===== src/rtl/sentinel_key_tx.sv =====
// sentinel_key_tx: framed MSB-first key transmitter with ack/nack retry; define SENTINEL_TX_PARITY_EN to append an even-parity bit
module sentinel_key_tx #(
  parameter int KEY_W = 8,
  parameter int BIT_CYCLES = 4,
  parameter int MAX_TRIES = 3,
  parameter int ACK_TIMEOUT = 16
) (
  input  logic             clk,
  input  logic             rst,
  input  logic [KEY_W-1:0] key_in,
  input  logic             send,
  input  logic             ack_in,
  input  logic             nack_in,
  output logic             tx_frame,
  output logic             tx_data,
  output logic             busy,
  output logic             done,
  output logic             fail,
  output logic [1:0]       attempts
);
  localparam int CMAX = BIT_CYCLES > ACK_TIMEOUT ? BIT_CYCLES : ACK_TIMEOUT;
  localparam int CW = $clog2(CMAX + 1);
  localparam int IW = KEY_W > 1 ? $clog2(KEY_W) : 1;
  localparam logic [1:0] MT = 2'(MAX_TRIES);
  typedef enum logic [2:0] {
    IDLE,
    START,
    SHIFT,
`ifdef SENTINEL_TX_PARITY_EN
    PARITY,
`endif
    WAIT_ACK,
    DONE,
    FAIL
  } state_t;
  state_t state, state_n;
  logic [KEY_W-1:0] key;
  logic [CW-1:0] cnt;
  logic [IW-1:0] idx;
  logic bit_end, wait_end, retry;
`ifdef SENTINEL_TX_PARITY_EN
  logic par;
`endif
  assign bit_end = cnt == CW'(BIT_CYCLES - 1);
  assign wait_end = cnt == CW'(ACK_TIMEOUT - 1);
  assign retry = nack_in | (~ack_in & wait_end);
  assign busy = state != IDLE;
  assign done = state == DONE;
  assign fail = state == FAIL;
  always_ff @(posedge clk) begin
    if (rst) begin
      state <= IDLE;
      key <= '0;
      cnt <= '0;
      idx <= '0;
      attempts <= '0;
`ifdef SENTINEL_TX_PARITY_EN
      par <= 1'b0;
`endif
    end else begin
      state <= state_n;
      cnt <= (state_n != state || (state == SHIFT && bit_end)) ? '0 : cnt + 1'b1;
      idx <= state == SHIFT ? idx - IW'(bit_end) : IW'(KEY_W - 1);
      if (state == IDLE && send) begin
        key <= key_in;
        attempts <= 2'd1;
`ifdef SENTINEL_TX_PARITY_EN
        par <= ^key_in;
`endif
      end
      if (state == WAIT_ACK && state_n == START) attempts <= attempts + 2'd1;
    end
  end
  always_comb begin
    state_n = state;
    tx_frame = 1'b0;
    tx_data = 1'b0;
    case (state)
      IDLE: state_n = send ? START : IDLE;
      START: begin
        tx_frame = 1'b1;
        tx_data = 1'b1;
        state_n = bit_end ? SHIFT : START;
      end
      SHIFT: begin
        tx_frame = 1'b1;
        tx_data = key[idx];
`ifdef SENTINEL_TX_PARITY_EN
        state_n = (bit_end && idx == '0) ? PARITY : SHIFT;
`else
        state_n = (bit_end && idx == '0) ? WAIT_ACK : SHIFT;
`endif
      end
`ifdef SENTINEL_TX_PARITY_EN
      PARITY: begin
        tx_frame = 1'b1;
        tx_data = par;
        state_n = bit_end ? WAIT_ACK : PARITY;
      end
`endif
      WAIT_ACK: state_n = retry ? (attempts < MT ? START : FAIL) : ack_in ? DONE : WAIT_ACK;
      default: state_n = IDLE;
    endcase
  end
endmodule


===== config.mk =====
export PLATFORM = ihp-sg13g2
export DESIGN_NAME = sentinel_key_tx
export DESIGN_NICKNAME = d
export VERILOG_FILES = /design/src/rtl/sentinel_key_tx.sv
export SDC_FILE = /design/constraint.sdc
export NUM_CORES = 1
export LEC_CHECK = 0
export ABC_AREA = 1
export BUFFER_PORTS_ARGS = -buffer_cell sg13g2_buf_4
export CORE_UTILIZATION = 25
export CTS_CLUSTER_SIZE = 7
export DETAILED_ROUTE_END_ITERATION = 10
export GPL_TIMING_DRIVEN = 0
export SLEW_MARGIN = 20
export SYNTH_ARGS = -nofsm -noshare
export SYNTH_HDL_FRONTEND = slang
export SYNTH_SLANG_ARGS = --single-unit

===== constraint.sdc =====
create_clock -name clk -period 1.1 [get_ports clk]
set_input_delay 0.22 -clock clk [delete_from_list [all_inputs] [get_ports clk]]
set_output_delay 0.22 -clock clk [all_outputs]
set_load 0.05 [all_outputs]

===== ihp-sg13g2_excerpts/config.mk =====
# Excerpt of ihp-sg13g2/config.mk
# The design's config.mk overrides what is set with ?=.
export DONT_USE_CELLS += \
sg13g2_lgcp_1 \
sg13g2_sighold \
sg13g2_slgcp_1 \
sg13g2_dfrbp_2
export MIN_ROUTING_LAYER    ?= Metal2
export MAX_ROUTING_LAYER    ?= Metal5

===== ihp-sg13g2_excerpts/tech.lef =====
# Excerpt of ihp-sg13g2/lef/sg13g2_tech.lef
LAYER Metal1
  TYPE ROUTING ;
  DIRECTION HORIZONTAL ;
  PITCH 0.42 ;
  WIDTH 0.16 ;
END Metal1
LAYER Metal2
  TYPE ROUTING ;
  DIRECTION VERTICAL ;
  PITCH 0.48 ;
  WIDTH 0.20 ;
END Metal2
LAYER Metal3
  TYPE ROUTING ;
  DIRECTION HORIZONTAL ;
  PITCH 0.42 ;
  WIDTH 0.20 ;
END Metal3
LAYER Metal4
  TYPE ROUTING ;
  DIRECTION VERTICAL ;
  PITCH 0.48 ;
  WIDTH 0.20 ;
END Metal4
LAYER Metal5
  TYPE ROUTING ;
  DIRECTION HORIZONTAL ;
  PITCH 0.42 ;
  WIDTH 0.20 ;
END Metal5
# Excerpt of ihp-sg13g2/lef/sg13g2_stdcell.lef
SITE CoreSite
  CLASS CORE ;
  SIZE 0.48 BY 3.78 ;
END CoreSite

===== ihp-sg13g2_excerpts/setRC.tcl =====
# Excerpt of ihp-sg13g2/setRC.tcl
# kohm/um and pF/um, for estimates until the routed wires are extracted.
set_layer_rc -layer Metal2 -resistance 2.53519E-03 -capacitance 1.69121E-04
set_layer_rc -layer Metal3 -resistance 1.54329E-03 -capacitance 1.82832E-04
set_layer_rc -layer Metal4 -resistance 6.31424E-04 -capacitance 1.66454E-04
set_layer_rc -layer Metal5 -resistance 6.84051E-04 -capacitance 8.57431E-05
set_wire_rc -signal -resistance 2.07259E-03 -capacitance 1.73072E-04
set_wire_rc -clock -resistance 2.48603E-03 -capacitance 1.44812E-04

===== ihp-sg13g2_excerpts/cells.lib =====
/* Excerpt of the cell library that the flow read, with its values unchanged. Cells: for some kinds
   of gate, the type with the most total area after synthesis of run 1. It also covers part of the
   worst setup path after layout of run 1. Delay tables are given for some arcs of that path, cut to
   the rows and columns near its slews and loads. Further tables are examples, with their first few
   index points only. Other cells, attributes and tables are omitted. */
/* ihp-sg13g2/lib/sg13g2_stdcell_typ_1p20V_25C.lib */
library (sg13g2_stdcell_typ_1p20V_25C) {
  delay_model : table_lookup;
  capacitive_load_unit (1,pf);
  leakage_power_unit : "1pW";
  time_unit : "1ns";
  voltage_unit : "1V";
  nom_temperature : 25;
  nom_voltage : 1.2;
  operating_conditions (sg13g2_stdcell_typ_1p20V_25C) {
    process : 1;
    temperature : 25;
    voltage : 1.2;
  }
  power_lut_template (POWER_7x7ds1) {
    variable_1 : input_transition_time;
    variable_2 : total_output_net_capacitance;
  }
  lu_table_template (TIMING_DELAY_7x7ds1) {
    variable_1 : input_net_transition;
    variable_2 : total_output_net_capacitance;
  }
  power_lut_template (passive_POWER_7x1ds1) {
    variable_1 : input_transition_time;
  }
  cell (sg13g2_a21oi_1) {
    area : 9.072;
    cell_leakage_power : 114.477;
    pin (Y) {
      direction : "output";
      function : "!((A1*A2)+B1)";
      internal_power () {
        related_pin : "B1";
        rise_power (POWER_7x7ds1) {
          index_1 ("0.0186, 0.0966");
          index_2 ("0.001, 0.0234, 0.039");
          values ( \
            "0.00220478, 0.00264468, 0.0026041", \
            "0.00214634, 0.00240001, 0.00244723" \
          );
        }
      }
    }
    pin (A1) {
      direction : "input";
      capacitance : 0.00301392;
    }
    pin (A2) {
      direction : "input";
      capacitance : 0.00304949;
    }
    pin (B1) {
      direction : "input";
      capacitance : 0.00287829;
    }
  }
  cell (sg13g2_buf_2) {
    area : 9.072;
    pin (X) {
      direction : "output";
      function : "A";
      timing () {
        related_pin : "A";
        timing_sense : positive_unate;
        timing_type : combinational;
        cell_fall (TIMING_DELAY_7x7ds1) {
          index_1 ("0.0186, 0.0966");
          index_2 ("0.001, 0.0468");
          values ( \
            "0.0610477, 0.122568", \
            "0.0973287, 0.160149" \
          );
        }
      }
    }
    pin (A) {
      direction : "input";
      capacitance : 0.00261926;
    }
  }
  cell (sg13g2_buf_8) {
    area : 23.5872;
    pin (X) {
      direction : "output";
      function : "A";
      timing () {
        related_pin : "A";
        timing_sense : positive_unate;
        timing_type : combinational;
        cell_fall (TIMING_DELAY_7x7ds1) {
          index_1 ("0.0186, 0.0966");
          index_2 ("0.001, 0.1872");
          values ( \
            "0.0630408, 0.128584", \
            "0.100198, 0.166951" \
          );
        }
      }
    }
    pin (A) {
      direction : "input";
      capacitance : 0.00856578;
    }
  }
  cell (sg13g2_dfrbpq_1) {
    area : 48.9888;
    cell_leakage_power : 510.516;
    pin (Q) {
      direction : "output";
      function : "IQ";
    }
    pin (CLK) {
      direction : "input";
      capacitance : 0.00276968;
      internal_power () {
        rise_power (passive_POWER_7x1ds1) {
          index_1 ("0.0186, 0.0966, 0.174");
          values ( \
            "0.0110468, 0.0106605, 0.0106869" \
          );
        }
      }
    }
    pin (D) {
      direction : "input";
      capacitance : 0.00141962;
    }
    pin (RESET_B) {
      direction : "input";
      capacitance : 0.00508666;
    }
    ff (IQ,IQN) {
      clear : "RESET_B'";
      clocked_on : "CLK";
      next_state : "D";
    }
  }
  cell (sg13g2_dfrbpq_2) {
    area : 50.8032;
    pin (Q) {
      direction : "output";
      function : "IQ";
      timing () {
        related_pin : "CLK";
        timing_sense : non_unate;
        timing_type : rising_edge;
        cell_fall (TIMING_DELAY_7x7ds1) {
          index_1 ("0.0186, 0.0966");
          index_2 ("0.001, 0.0468");
          values ( \
            "0.166796, 0.229169", \
            "0.204373, 0.266674" \
          );
        }
      }
    }
    pin (CLK) {
      direction : "input";
      capacitance : 0.00277906;
    }
    pin (D) {
      direction : "input";
      capacitance : 0.00142328;
    }
    pin (RESET_B) {
      direction : "input";
      capacitance : 0.00513072;
    }
    ff (IQ,IQN) {
      clear : "RESET_B'";
      clocked_on : "CLK";
      next_state : "D";
    }
  }
  cell (sg13g2_nand2_2) {
    area : 10.8864;
    pin (Y) {
      direction : "output";
      function : "!(A*B)";
      timing () {
        related_pin : "A";
        timing_sense : negative_unate;
        timing_type : combinational;
        cell_fall (TIMING_DELAY_7x7ds1) {
          index_1 ("0.0186, 0.0966");
          index_2 ("0.001, 0.0468, 0.078");
          values ( \
            "0.027759, 0.128487, 0.194985", \
            "0.0486642, 0.169885, 0.237191" \
          );
        }
      }
    }
    pin (A) {
      direction : "input";
      capacitance : 0.00559162;
    }
    pin (B) {
      direction : "input";
      capacitance : 0.00571313;
    }
  }
  cell (sg13g2_nand3_1) {
    area : 9.072;
    pin (Y) {
      direction : "output";
      function : "!(A*B*C)";
      timing () {
        related_pin : "A";
        timing_sense : negative_unate;
        timing_type : combinational;
        cell_rise (TIMING_DELAY_7x7ds1) {
          index_1 ("0.0186, 0.0966");
          index_2 ("0.001, 0.0234, 0.039");
          values ( \
            "0.0256186, 0.0893872, 0.132626", \
            "0.0492942, 0.132368, 0.176997" \
          );
        }
      }
      timing () {
        related_pin : "B";
        timing_sense : negative_unate;
        timing_type : combinational;
        cell_fall (TIMING_DELAY_7x7ds1) {
          index_1 ("0.0186, 0.0966, 0.174");
          index_2 ("0.001, 0.0234");
          values ( \
            "0.0533148, 0.188643", \
            "0.0793009, 0.223065", \
            "0.0964369, 0.254611" \
          );
        }
      }
    }
    pin (A) {
      direction : "input";
      capacitance : 0.00287977;
    }
    pin (B) {
      direction : "input";
      capacitance : 0.00300949;
    }
    pin (C) {
      direction : "input";
      capacitance : 0.00297917;
    }
  }
  cell (sg13g2_o21ai_1) {
    area : 9.072;
    cell_leakage_power : 126.64;
    pin (Y) {
      direction : "output";
      function : "!((A1+A2)*B1)";
      timing () {
        related_pin : "A2";
        timing_sense : negative_unate;
        timing_type : combinational;
        cell_rise (TIMING_DELAY_7x7ds1) {
          index_1 ("0.0186, 0.0966, 0.174");
          index_2 ("0.001, 0.0234");
          values ( \
            "0.0584838, 0.216364", \
            "0.0878974, 0.251992", \
            "0.108542, 0.286795" \
          );
        }
      }
    }
    pin (A1) {
      direction : "input";
      capacitance : 0.00337155;
    }
    pin (A2) {
      direction : "input";
      capacitance : 0.0033406;
    }
    pin (B1) {
      direction : "input";
      capacitance : 0.00320963;
    }
  }
}

# [Yosys cells after proc, flatten, opt, wreduce, memory -nomap -nowiden]
# Index checks and enable logic that the tools add are counted.
[word_totals] output_inout_bits=7 inputBits=13 wordCells=47 regBits=21
[classes] n_bitwise=3 magnitude_cmp=2 n_mux=14 n_eq_ne=9 reduce_logical=11 n_addsub=3
[op_table] op="3-bit two-way mux" count=4
[op_table] op="3-bit case mux with 4 select lines" count=1
[op_table] op="3-bit by 1-bit == test with 1-bit output (second input constant)" count=2
[op_table] op="3-bit by 2-bit == test with 1-bit output (second input constant)" count=2
[op_table] op="3-bit == test (second input constant)" count=2
[op_table] op="3-bit logical NOT" count=2
[op_table] op="2-bit two-way mux" count=3
[op_table] op="5-bit by 1-bit adder with 5-bit output (second input constant)" count=1
[op_table] op="5-bit by 2-bit == test with 1-bit output (second input constant)" count=1
[op_table] op="5-bit by 4-bit == test with 1-bit output (second input constant)" count=1
[op_table] op="1-bit logical AND" count=4
[op_table] op="3-bit by 4-bit less-than comparator with 1-bit output (second input constant)" count=1
[op_table] op="1-bit two-way mux" count=4
[op_table] op="2-bit OR reduction" count=2
[op_table] op="1-bit binary-select mux with 3-bit select" count=1
[op_table] op="3-bit != test" count=1
[op_table] op="3-bit nonzero test" count=1
[op_table] op="3-bit by 1-bit subtractor with 3-bit output" count=1
[op_table] op="2-bit by 1-bit adder with 2-bit output (second input constant)" count=1
[op_table] op="2-bit less-than comparator (second input constant)" count=1
[op_table] op="1-bit case mux with 2 select lines" count=1
[op_table] op="2-bit nonzero test" count=1
[op_table] op="1-bit AND" count=1
[op_table] op="1-bit logical OR" count=1
[op_table] op="2 further kinds" count=2

# [Longest topological paths before layout]
# Gate-level depths: netlist of run 1.
[depth] word_depth=8 mapped_depth=10 ltp_nobuf=10

# [Worst setup path after synthesis of run 1]
# No wires, ideal clock.
[synth_path] kind="flip-flop to flip-flop" from="reg state[0]" to="reg key[1]" t_arrival_ns=1.101 stages_incl_launch_ff=8 setup_ns=0.122 period_less_slack_ns=1.223 slack_ns=-0.123 t_required_ns=0.978 path_cell_list="dfrbpq_1 inv_2 nand3_1 nor2b_2 buf_2 inv_4 o21ai_1 a21oi_1"
[synth_via] elab_chain_cells=2
[synth_rtl] element="start: declaration" line_no="36" text="state_t state, state_n;"
[synth_rtl] element="start signal: assignment" line_no="61" text="state <= state_n;"
[synth_rtl] element="3-bit logical NOT" line_no="64" text="if (state == IDLE && send) begin"
[synth_rtl] element="1-bit logical AND" line_no="64"
[synth_rtl] element="end signal: assignment" line_no="65" text="key <= key_in;"
[synth_rtl] element="end: declaration" line_no="37" text="logic [KEY_W-1:0] key;"
# Every way passes these cells.
# A chain may end at the register's enable or synchronous reset.

# [Worst setup path in the final report of run 1]
[layout_path] from="reg idx[0]" to="out tx_data"
[layout_via] elab_chain_cells=3
[layout_rtl] element="start: declaration" line_no="39" text="logic [IW-1:0] idx;"
[layout_rtl] element="start signal: assignment" line_no="63" text="idx <= state == SHIFT ? idx - IW'(bit_end) : IW'(KEY_W - 1);"
[layout_rtl] element="1-bit binary-select mux with 3-bit select" line_no="87" text="tx_data = key[idx];"
[layout_rtl] element="1-bit two-way mux (not written as such)" line_no="87"
[layout_rtl] element="1-bit case mux with 2 select lines" line_no="78" text="case (state)"
[layout_rtl] element="end: declaration" line_no="15" text="output logic tx_data,"
# Every way passes these cells. The select of a mux whose other input is x is not followed.

# [Use of the excerpt's cells after synthesis of run 1]
[synth_cells_by_type] cell_type="dfrbpq_1" count=21 total_area_um2=1028.8
[synth_cells_by_type] cell_type="a21oi_1" count=20 total_area_um2=181.4
[synth_cells_by_type] cell_type="o21ai_1" count=12 total_area_um2=108.9
[synth_cells_by_type] cell_type="nand3_1" count=9 total_area_um2=81.6
[synth_cells_by_type] cell_type="nand2_2" count=4 total_area_um2=43.5
[synth_cells_by_type] cell_type="buf_2" count=1 total_area_um2=9.1
[synth_cells_by_type] cell_type="other types (17)" count=72 total_area_um2=636.8
[synth_cells_by_type] cell_type="total" count=139 total_area_um2=2090.2

# [Cell delays on the worst setup path of the routed design of run 1]
# With extracted wires. A load is pins plus wire; the timer also models wire resistance, so a delay can differ from the table's value at that load.
[layout_path_start] kind="flip-flop to output port" launch_clock_arrival_ns=0.1943
[layout_path_arcs] cell_type="dfrbpq_2" arc="CLK->Q" edges="rise->fall" wire_delay_in_ns=0.0000 in_slew_ns=0.0491 fanout=5 load_cap_pF=0.0287 arc_delay_ns=0.2189 out_arrival_ns=0.4132
[layout_path_arcs] cell_type="buf_2" arc="A->X" edges="fall->fall" wire_delay_in_ns=0.0004 in_slew_ns=0.0565 fanout=2 load_cap_pF=0.0087 arc_delay_ns=0.0891 out_arrival_ns=0.5026
[layout_path_arcs] cell_type="o21ai_1" arc="A2->Y" edges="fall->rise" wire_delay_in_ns=0.0001 in_slew_ns=0.0273 fanout=1 load_cap_pF=0.0039 arc_delay_ns=0.0821 out_arrival_ns=0.5849
[layout_path_arcs] cell_type="nand3_1" arc="B->Y" edges="rise->fall" wire_delay_in_ns=0.0000 in_slew_ns=0.0747 fanout=1 load_cap_pF=0.0066 arc_delay_ns=0.1072 out_arrival_ns=0.6922
[layout_path_arcs] cell_type="nand3_1" arc="A->Y" edges="fall->rise" wire_delay_in_ns=0.0001 in_slew_ns=0.0839 fanout=1 load_cap_pF=0.0072 arc_delay_ns=0.0675 out_arrival_ns=0.7598
[layout_path_arcs] cell_type="nand2_2" arc="A->Y" edges="rise->fall" wire_delay_in_ns=0.0001 in_slew_ns=0.0533 fanout=1 load_cap_pF=0.0105 arc_delay_ns=0.0597 out_arrival_ns=0.8196
[layout_path_arcs] cell_type="buf_8" arc="A->X" edges="fall->fall" wire_delay_in_ns=0.0002 in_slew_ns=0.0473 fanout=1 load_cap_pF=0.0540 arc_delay_ns=0.0950 out_arrival_ns=0.9147
[layout_path_end] t_arrival_ns=0.9157 t_required_ns=0.8800 slack_ns=-0.0357

==> results of run 1 <==
## sequential cells by signal, summed over array words and instances (netlist names)
name,count
idx,3
key,8
state,3
cnt,5
attempts,2
## power by group
part	internal, mW	switching, mW
registers	1.09	0.0229
clock network	0.176	0.188
logic	0.112	0.131
## worst reg2reg max path, delay by kind of cell, from the launching register on
kind,cells,stage delay (ns)
AO/OA/AOI/OAI,1,0.22
buffers and inverters,2,0.17
flip-flops,1,0.22
AND/OR/NAND/NOR,3,0.38
## Yosys cell counts
cell,count
a22oi_1,1
tiehi,1
a21oi_1,20
nand4_1,1
buf_1,1
nand2_2,4
buf_2,1
nor2b_2,2
nor3_2,4
nor3_1,9
inv_2,2
nor2_2,2
inv_4,3
xnor2_1,4
nor2_1,8
dfrbpq_1,21
inv_8,1
nand2_1,11
o21ai_1,12
inv_1,18
nor2b_1,2
nand3_1,9
a21oi_2,2
## metrics by stage
step,hold WS [ns],instances,cell area [um^2],setup TNS (ns),total power [mW]
2_1_floorplan,0.269,159,2260,-0.538,1.24
3_5_place_dp,0.290,181,2560,-0.595,1.31
6_report,0.177,212,2950,-0.125,1.72
4_1_cts,0.173,197,2750,-0.0398,1.69
3_3_place_gp,0.285,178,2530,0,1.30
5_1_grt,0.169,212,2950,-0.613,1.79
## logic make-up after synthesis
group / count (synthesis) / synth area share
flip-flops: 21 / 0.492
other: 1 / 0.00347
AND/OR/NAND/NOR: 52 / 0.233
XOR/XNOR: 4 / 0.0278
AO/OA/AOI/OAI: 35 / 0.158
buffers and inverters: 26 / 0.0859
## how the worst max path moves through the flow
stage                         from             endpoint  slack [ns]
2_1_floorplan  state[1]$_SDFF_PP0_  key[1]$_SDFFE_PP0P_       -0.07
3_3_place_gp     idx[0]$_SDFF_PP0_              tx_data        0.03
3_5_place_dp   state[1]$_SDFF_PP0_  key[1]$_SDFFE_PP0P_       -0.15
4_1_cts          idx[0]$_SDFF_PP0_              tx_data       -0.03
5_1_grt          idx[0]$_SDFF_PP0_              tx_data        -0.1
6_report         idx[0]$_SDFF_PP0_              tx_data       -0.04
## layout make-up
type / instances / share of cell area
Tie cell: 21 / 0.0517
Clock inverter: 3 / 0.00554
Buffer: 2 / 0.0105
Inverter: 24 / 0.0590
Multi-Input combinational cell: 91 / 0.320
Clock buffer: 5 / 0.0246
Sequential cell: 21 / 0.353
Timing Repair Buffer: 45 / 0.175
## layer usage
layer,vias up,GRT usage,share of wire
Metal1,596,-,-
Metal2,464,0.0813,0.56
Metal5,-,0,0
Metal4,0,0,0.015
Metal3,18,0.0570,0.42
## timing repair
item                                    in CTS  in global routing
endpoints found under the setup margin       7                 14
resized for setup                           11                 19
setup buffers                                8                 16
cloned                                       0                  0
endpoints found under the hold margin        0                  0
pin swaps                                    3                 12
==> out/metrics.csv, run 1 <==
stage,metric,value,unit
route,WL Metal3,1.65,mm
worst_setup_path,register-to-register setup slack,-0.02,ns
route,DRC,0,
cells_and_area,most frequent cells in the layout,"buf_1, buf_4, tiehi",
synthesis,post-synth top area cell,dfrbpq_1,
cells_and_area,multi-input combinational cell area,945,um^2
global_routing,initial antenna violation count,0,
route,Vias,1078,
cells_and_area,diodes inserted,0,
placement,IO buf count,19,
cells_and_area,share of cells above drive strength 1,0.340,
die,FP Rows,23,
min_path,hold path start,rst,
synthesis,Post-Syn Area,2090,um^2
status,failing checks,setup timing,
route,Routed WL,3.88,mm
worst_setup_path,count of buffer and inverter cells on the critical path,2,
sta,Slew Limit Fails,0,
global_routing,vias in the first global route,1044,
die,Die Y,126,um
die,Die W,126,um
synthesis,Seq cells post-synth,21,
sta,Max Freq,881,MHz
worst_setup_path,Worst R2R Start,state[1]$_SDFF_PP0_,
min_path,Min-Delay Endpoint,state[0]$_SDFF_PP0_,
die,die area,16000,um^2
cells_and_area,register area,1040,um^2
worst_setup_path,"Data arrival, critical path",0.92,ns
clock_tree,clk buf depth,2,
cells_and_area,Area growth syn-to-layout,41.1,%
clock_tree,clock sinks,21,
worst_setup_path,CP peak stage delay,0.22,ns
die,I/O pins,20,
route,antenna-violating nets left,0,
synthesis,Mapped Cells,139,
sta,RSZ-0062 raised after global routing,yes,
min_path,worst hold stages,2,
sta,"Setup violations, final",6,
clock_tree,number of H-tree levels,2,
synthesis,top-area cell type share of the netlist area,0.492,
global_routing,grt total ovfl,0,
route,DRT Metal2 WL,2.17,mm
route,Avg WL per Cell,18.3,um
cells_and_area,Final Core Density,0.374,
worst_setup_path,CP cell instances,buf_2 -> o21ai_1 -> nand3_1 -> nand3_1 -> nand2_2 -> buf_8,
worst_setup_path,endpoint class of the critical path,output pin,
power,pwr dens,582,nW/um^2
min_path,Hold Path Class,input pin to register,
worst_setup_path,Required @ worst endpoint,0.88,ns
synthesis,"Avg Cell Area, Syn",15.0,um^2
global_routing,total track usage,0.0339,
route,Metal4 WL,57,um
power,VDD IR max,3400,uV
cells_and_area,FILL cells,516,
global_routing,first-pass GRT wire length,5.99,mm
clock_tree,Clock Tree Root,buf_4,
worst_setup_path,cell family with most CP delay,simple AND/OR/NAND/NOR gates,
worst_setup_path,CP dominant cell by count,nand3_1,
worst_setup_path,Setup CP Type,register to output pin,
global_routing,largest net degree at the start of global routing,9,
sta,"Hold Violations, Final",0,
worst_setup_path,CP max stage cell,dfrbpq_2,
clock_tree,total CTS buffers,5,
clock_tree,CTS tree,done,
placement,DP Wirelength,2.75,mm
status,status,finished with violations,
placement,gpl congestion,0.480,
die,core area,7890,um^2
synthesis,top post-synthesis cells by area,"dfrbpq_1, a21oi_1, o21ai_1",
placement,dpl ws,-0.145,ns
route,drt pass-1 iters,4,
die,n_taps,0,
clock_tree,clk slew on worst S/H paths,0.05,ns
synthesis,synth warn,1,
die,Initial Util,0.265,
sta,max-fanout violation count,0,
route,initial DRC count,55,
sta,post-route worst setup slack,-0.0357,ns
worst_setup_path,Register-to-Register Path Depth,6,
sta,relative slew slack,0.922,
clock_tree,Worst-Skew Late Latency,0.19,ns
sta,period utilisation layout,1.03,
cells_and_area,nets@finish,224,
clock_tree,hold buffer count at CTS,0,
cells_and_area,"commonest non-fill, non-tap cell in the layout",buf_1,
worst_setup_path,Critical Path Stages,6,
synthesis,Cell variety after synth,23,
sta,Least-Margin Pin Slew,0.196,ns
worst_setup_path,CP Launch Type,register,
worst_setup_path,reg2reg end,cnt[2]$_SDFF_PP0_,
synthesis,"Seq/Total Area, Yosys",0.492,
worst_setup_path,"Max FO, Critical Path",5,
flow_run,MaxCap Viol Count,0,
power,P_leak,324,nW
sta,clock skew,0.00726,ns
route,vias per std cell,5.08,
sta,min Tclk post-route,1.14,ns
No activity file was read; power rests on OpenSTA's default activity.
==> inputs of run 2 (changes only) <==
- BUFFER_PORTS_ARGS: -buffer_cell sg13g2_buf_4 -> unset
- DONT_BUFFER_PORTS: unset -> 1
==> run 2 against run 1 <==
Net effect: the run still ends with setup timing unresolved; sequential cell count unchanged; via count decreased by 10%; worst hold slack got worse by 0.10 ns; power decreased by 1.9%; routed wire length about the same; first-iteration DRC count decreased by 7.3%; maximum frequency decreased by 16%; die area unchanged; cell count decreased by 11%; critical endpoint is now key[1]$_SDFFE_PP0P_.
==> out/metrics.csv, run 2 (synthesis results as in run 1) <==
stage,metric,value,unit
sta,post-route worst setup slack,-0.248,ns
die,FP Rows,23,
clock_tree,total CTS buffers,5,
clock_tree,clk buf depth,2,
worst_setup_path,Worst R2R Start,state[1]$_SDFF_PP0_,
cells_and_area,FILL cells,520,
route,Routed WL,3.88,mm
sta,Least-Margin Pin Slew,0.496,ns
route,drt pass-1 iters,4,
clock_tree,clock sinks,21,
power,P_leak,336,nW
worst_setup_path,CP max stage cell,nand3_1,
sta,relative slew slack,0.802,
placement,IO buf count,0,
worst_setup_path,CP peak stage delay,0.41,ns
worst_setup_path,"Data arrival, critical path",1.42,ns
placement,gpl congestion,0.484,
worst_setup_path,reg2reg end,key[1]$_SDFFE_PP0P_,
worst_setup_path,"Max FO, Critical Path",8,
worst_setup_path,Setup CP Type,register to register,
die,Initial Util,0.265,
die,die area,16000,um^2
cells_and_area,"commonest non-fill, non-tap cell in the layout",tiehi,
cells_and_area,multi-input combinational cell area,942,um^2
cells_and_area,most frequent cells in the layout,"tiehi, a21oi_1, inv_1, dfrbpq_1, buf_1",
worst_setup_path,Register-to-Register Path Depth,9,
clock_tree,clk slew on worst S/H paths,0.04,ns
sta,max-fanout violation count,0,
die,core area,7890,um^2
sta,clock skew,0.00254,ns
sta,period utilisation layout,1.23,
route,highest routed layer,Metal4,
cells_and_area,register area,1040,um^2
die,I/O pins,20,
global_routing,grt total ovfl,0,
sta,RSZ-0062 raised after global routing,yes,
route,vias per std cell,5.15,
worst_setup_path,CP dominant cell by count,buf_16,
cells_and_area,Final Core Density,0.344,
route,Avg WL per Cell,20.6,um
die,Die W,126,um
sta,Slew Limit Fails,0,
sta,"Hold Violations, Final",0,
flow_run,MaxCap Viol Count,0,
route,DRC,0,
cells_and_area,diodes inserted,0,
worst_setup_path,register-to-register setup slack,-0.25,ns
cells_and_area,max FFs per register,8,
die,Die Y,126,um
sta,"Setup violations, final",18,
cells_and_area,Area growth syn-to-layout,29.9,%
global_routing,total track usage,0.0354,
route,Vias,968,
sta,min Tclk post-route,1.35,ns
route,Metal4 WL,30,um
worst_setup_path,CP cell instances,inv_2 -> nand3_1 -> nor2b_2 -> buf_8 -> buf_16 -> inv_8 -> buf_16 -> o21ai_1 -> a21oi_1,
worst_setup_path,CP Launch Type,register,
global_routing,first-pass GRT wire length,6.04,mm
min_path,Min-Delay Endpoint,state[1]$_SDFF_PP0_,
route,initial DRC count,51,
route,antenna-violating nets left,0,
clock_tree,Worst-Skew Late Latency,0.19,ns
sta,Max Freq,742,MHz
route,WL Metal3,1.61,mm
status,failing checks,setup timing,
worst_setup_path,endpoint class of the critical path,register,
min_path,worst hold stages,1,
power,Tot Pwr,1.69,mW
status,status,finished with violations,
route,DRT Metal2 WL,2.24,mm
cells_and_area,largest register by flop count,key,
placement,DP Wirelength,2.82,mm
global_routing,initial antenna violation count,0,
cells_and_area,Largest regs,"key x8, cnt x5",
cells_and_area,share of cells above drive strength 1,0.282,
global_routing,vias in the first global route,1030,
cells_and_area,nets@finish,200,
clock_tree,number of H-tree levels,2,
clock_tree,Clock Tree Root,buf_4,
power,VDD IR max,7210,uV
power,pwr dens,621,nW/um^2
global_routing,largest net degree at the start of global routing,9,
worst_setup_path,Required @ worst endpoint,1.17,ns
clock_tree,CTS tree,done,
min_path,hold path start,rst,
clock_tree,hold buffer count at CTS,0,
die,n_taps,0,
min_path,Hold Path Class,input pin to register,
==> run 2: cell count changes in the layout (fill, tap and decap cells not counted), moves of 3 or more <==
cell / previous run / this run
buf_1: 24 / 14
buf_16: 0 / 3
buf_2: 1 / 4
buf_4: 22 / 6
buf_8: 5 / 1
dfrbpq_1: 14 / 17
dfrbpq_2: 7 / 4
==> run 2: worst max path at each step <==
stage                          endpoint                start  slack (ns)
CTS                 key[1]$_SDFFE_PP0P_  state[0]$_SDFF_PP0_       -0.29
global route        key[0]$_SDFFE_PP0P_  state[1]$_SDFF_PP0_       -0.34
finish              key[1]$_SDFFE_PP0P_  state[1]$_SDFF_PP0_       -0.25
floorplan           key[1]$_SDFFE_PP0P_  state[1]$_SDFF_PP0_       -0.07
detailed placement  key[1]$_SDFFE_PP0P_  state[0]$_SDFF_PP0_       -0.56
global placement    key[3]$_SDFFE_PP0P_  state[0]$_SDFF_PP0_       -0.23
==> run 2: worst max-delay path: cells and delay by family, from the launching register on <==
kind                   cells  cell delay (ns)
AOI/OAI and AO/OA          2             0.13
buffers and inverters      5             0.31
DFF                        1             0.19
and+or+nand+nor            2             0.58
==> run 2: what timing repair did <==
| action | in CTS | in global routing |
|---|---|---|
| setup endpoints to repair | 21 | 20 |
| setup buffers | 10 | 8 |
| pin swaps | 6 | 10 |
| endpoints found under the hold margin | 0 | 0 |
| resized for setup | 18 | 15 |
| gates cloned | 0 | 0 |
==> run 2: metal layers <==
| metal | vias to the layer above | global-route usage |
|---|---|---|
| Metal4 | 0 | 0 |
| Metal2 | 409 | 0.0867 |
| Metal1 | 551 | - |
| Metal3 | 8 | 0.0583 |
| Metal5 | - | 0 |
==> run 2: area by class of cell <==
class | instances | share of cell area
tie cells | 21 | 0.0561
clock buffers | 5 | 0.0267
plain buffers | 2 | 0.0114
flip-flops and latches | 21 | 0.381
repair buffers | 21 | 0.104
multi-input cells | 91 | 0.347
inverters | 24 | 0.0681
clock inverters | 3 | 0.00601
==> run 2: report_power, final <==
| part | internal, mW | switching, mW |
|---|---|---|
| clock | 0.176 | 0.177 |
| combinational | 0.0963 | 0.123 |
| sequential | 1.09 | 0.0283 |
==> run 2: through the flow <==
step	cells	hold slack, ns	setup WS (ns)	TNS, ns	area [um^2]
after global placement	159	0.280	-0.231	-2.84	2260
after detailed placement	162	0.278	-0.564	-5.06	2280
after floorplan	159	0.269	-0.0710	-0.538	2260
after global routing	188	0.0585	-0.341	-5.30	2720
final	188	0.0767	-0.248	-3.59	2720
after CTS	180	0.0711	-0.292	-3.45	2560
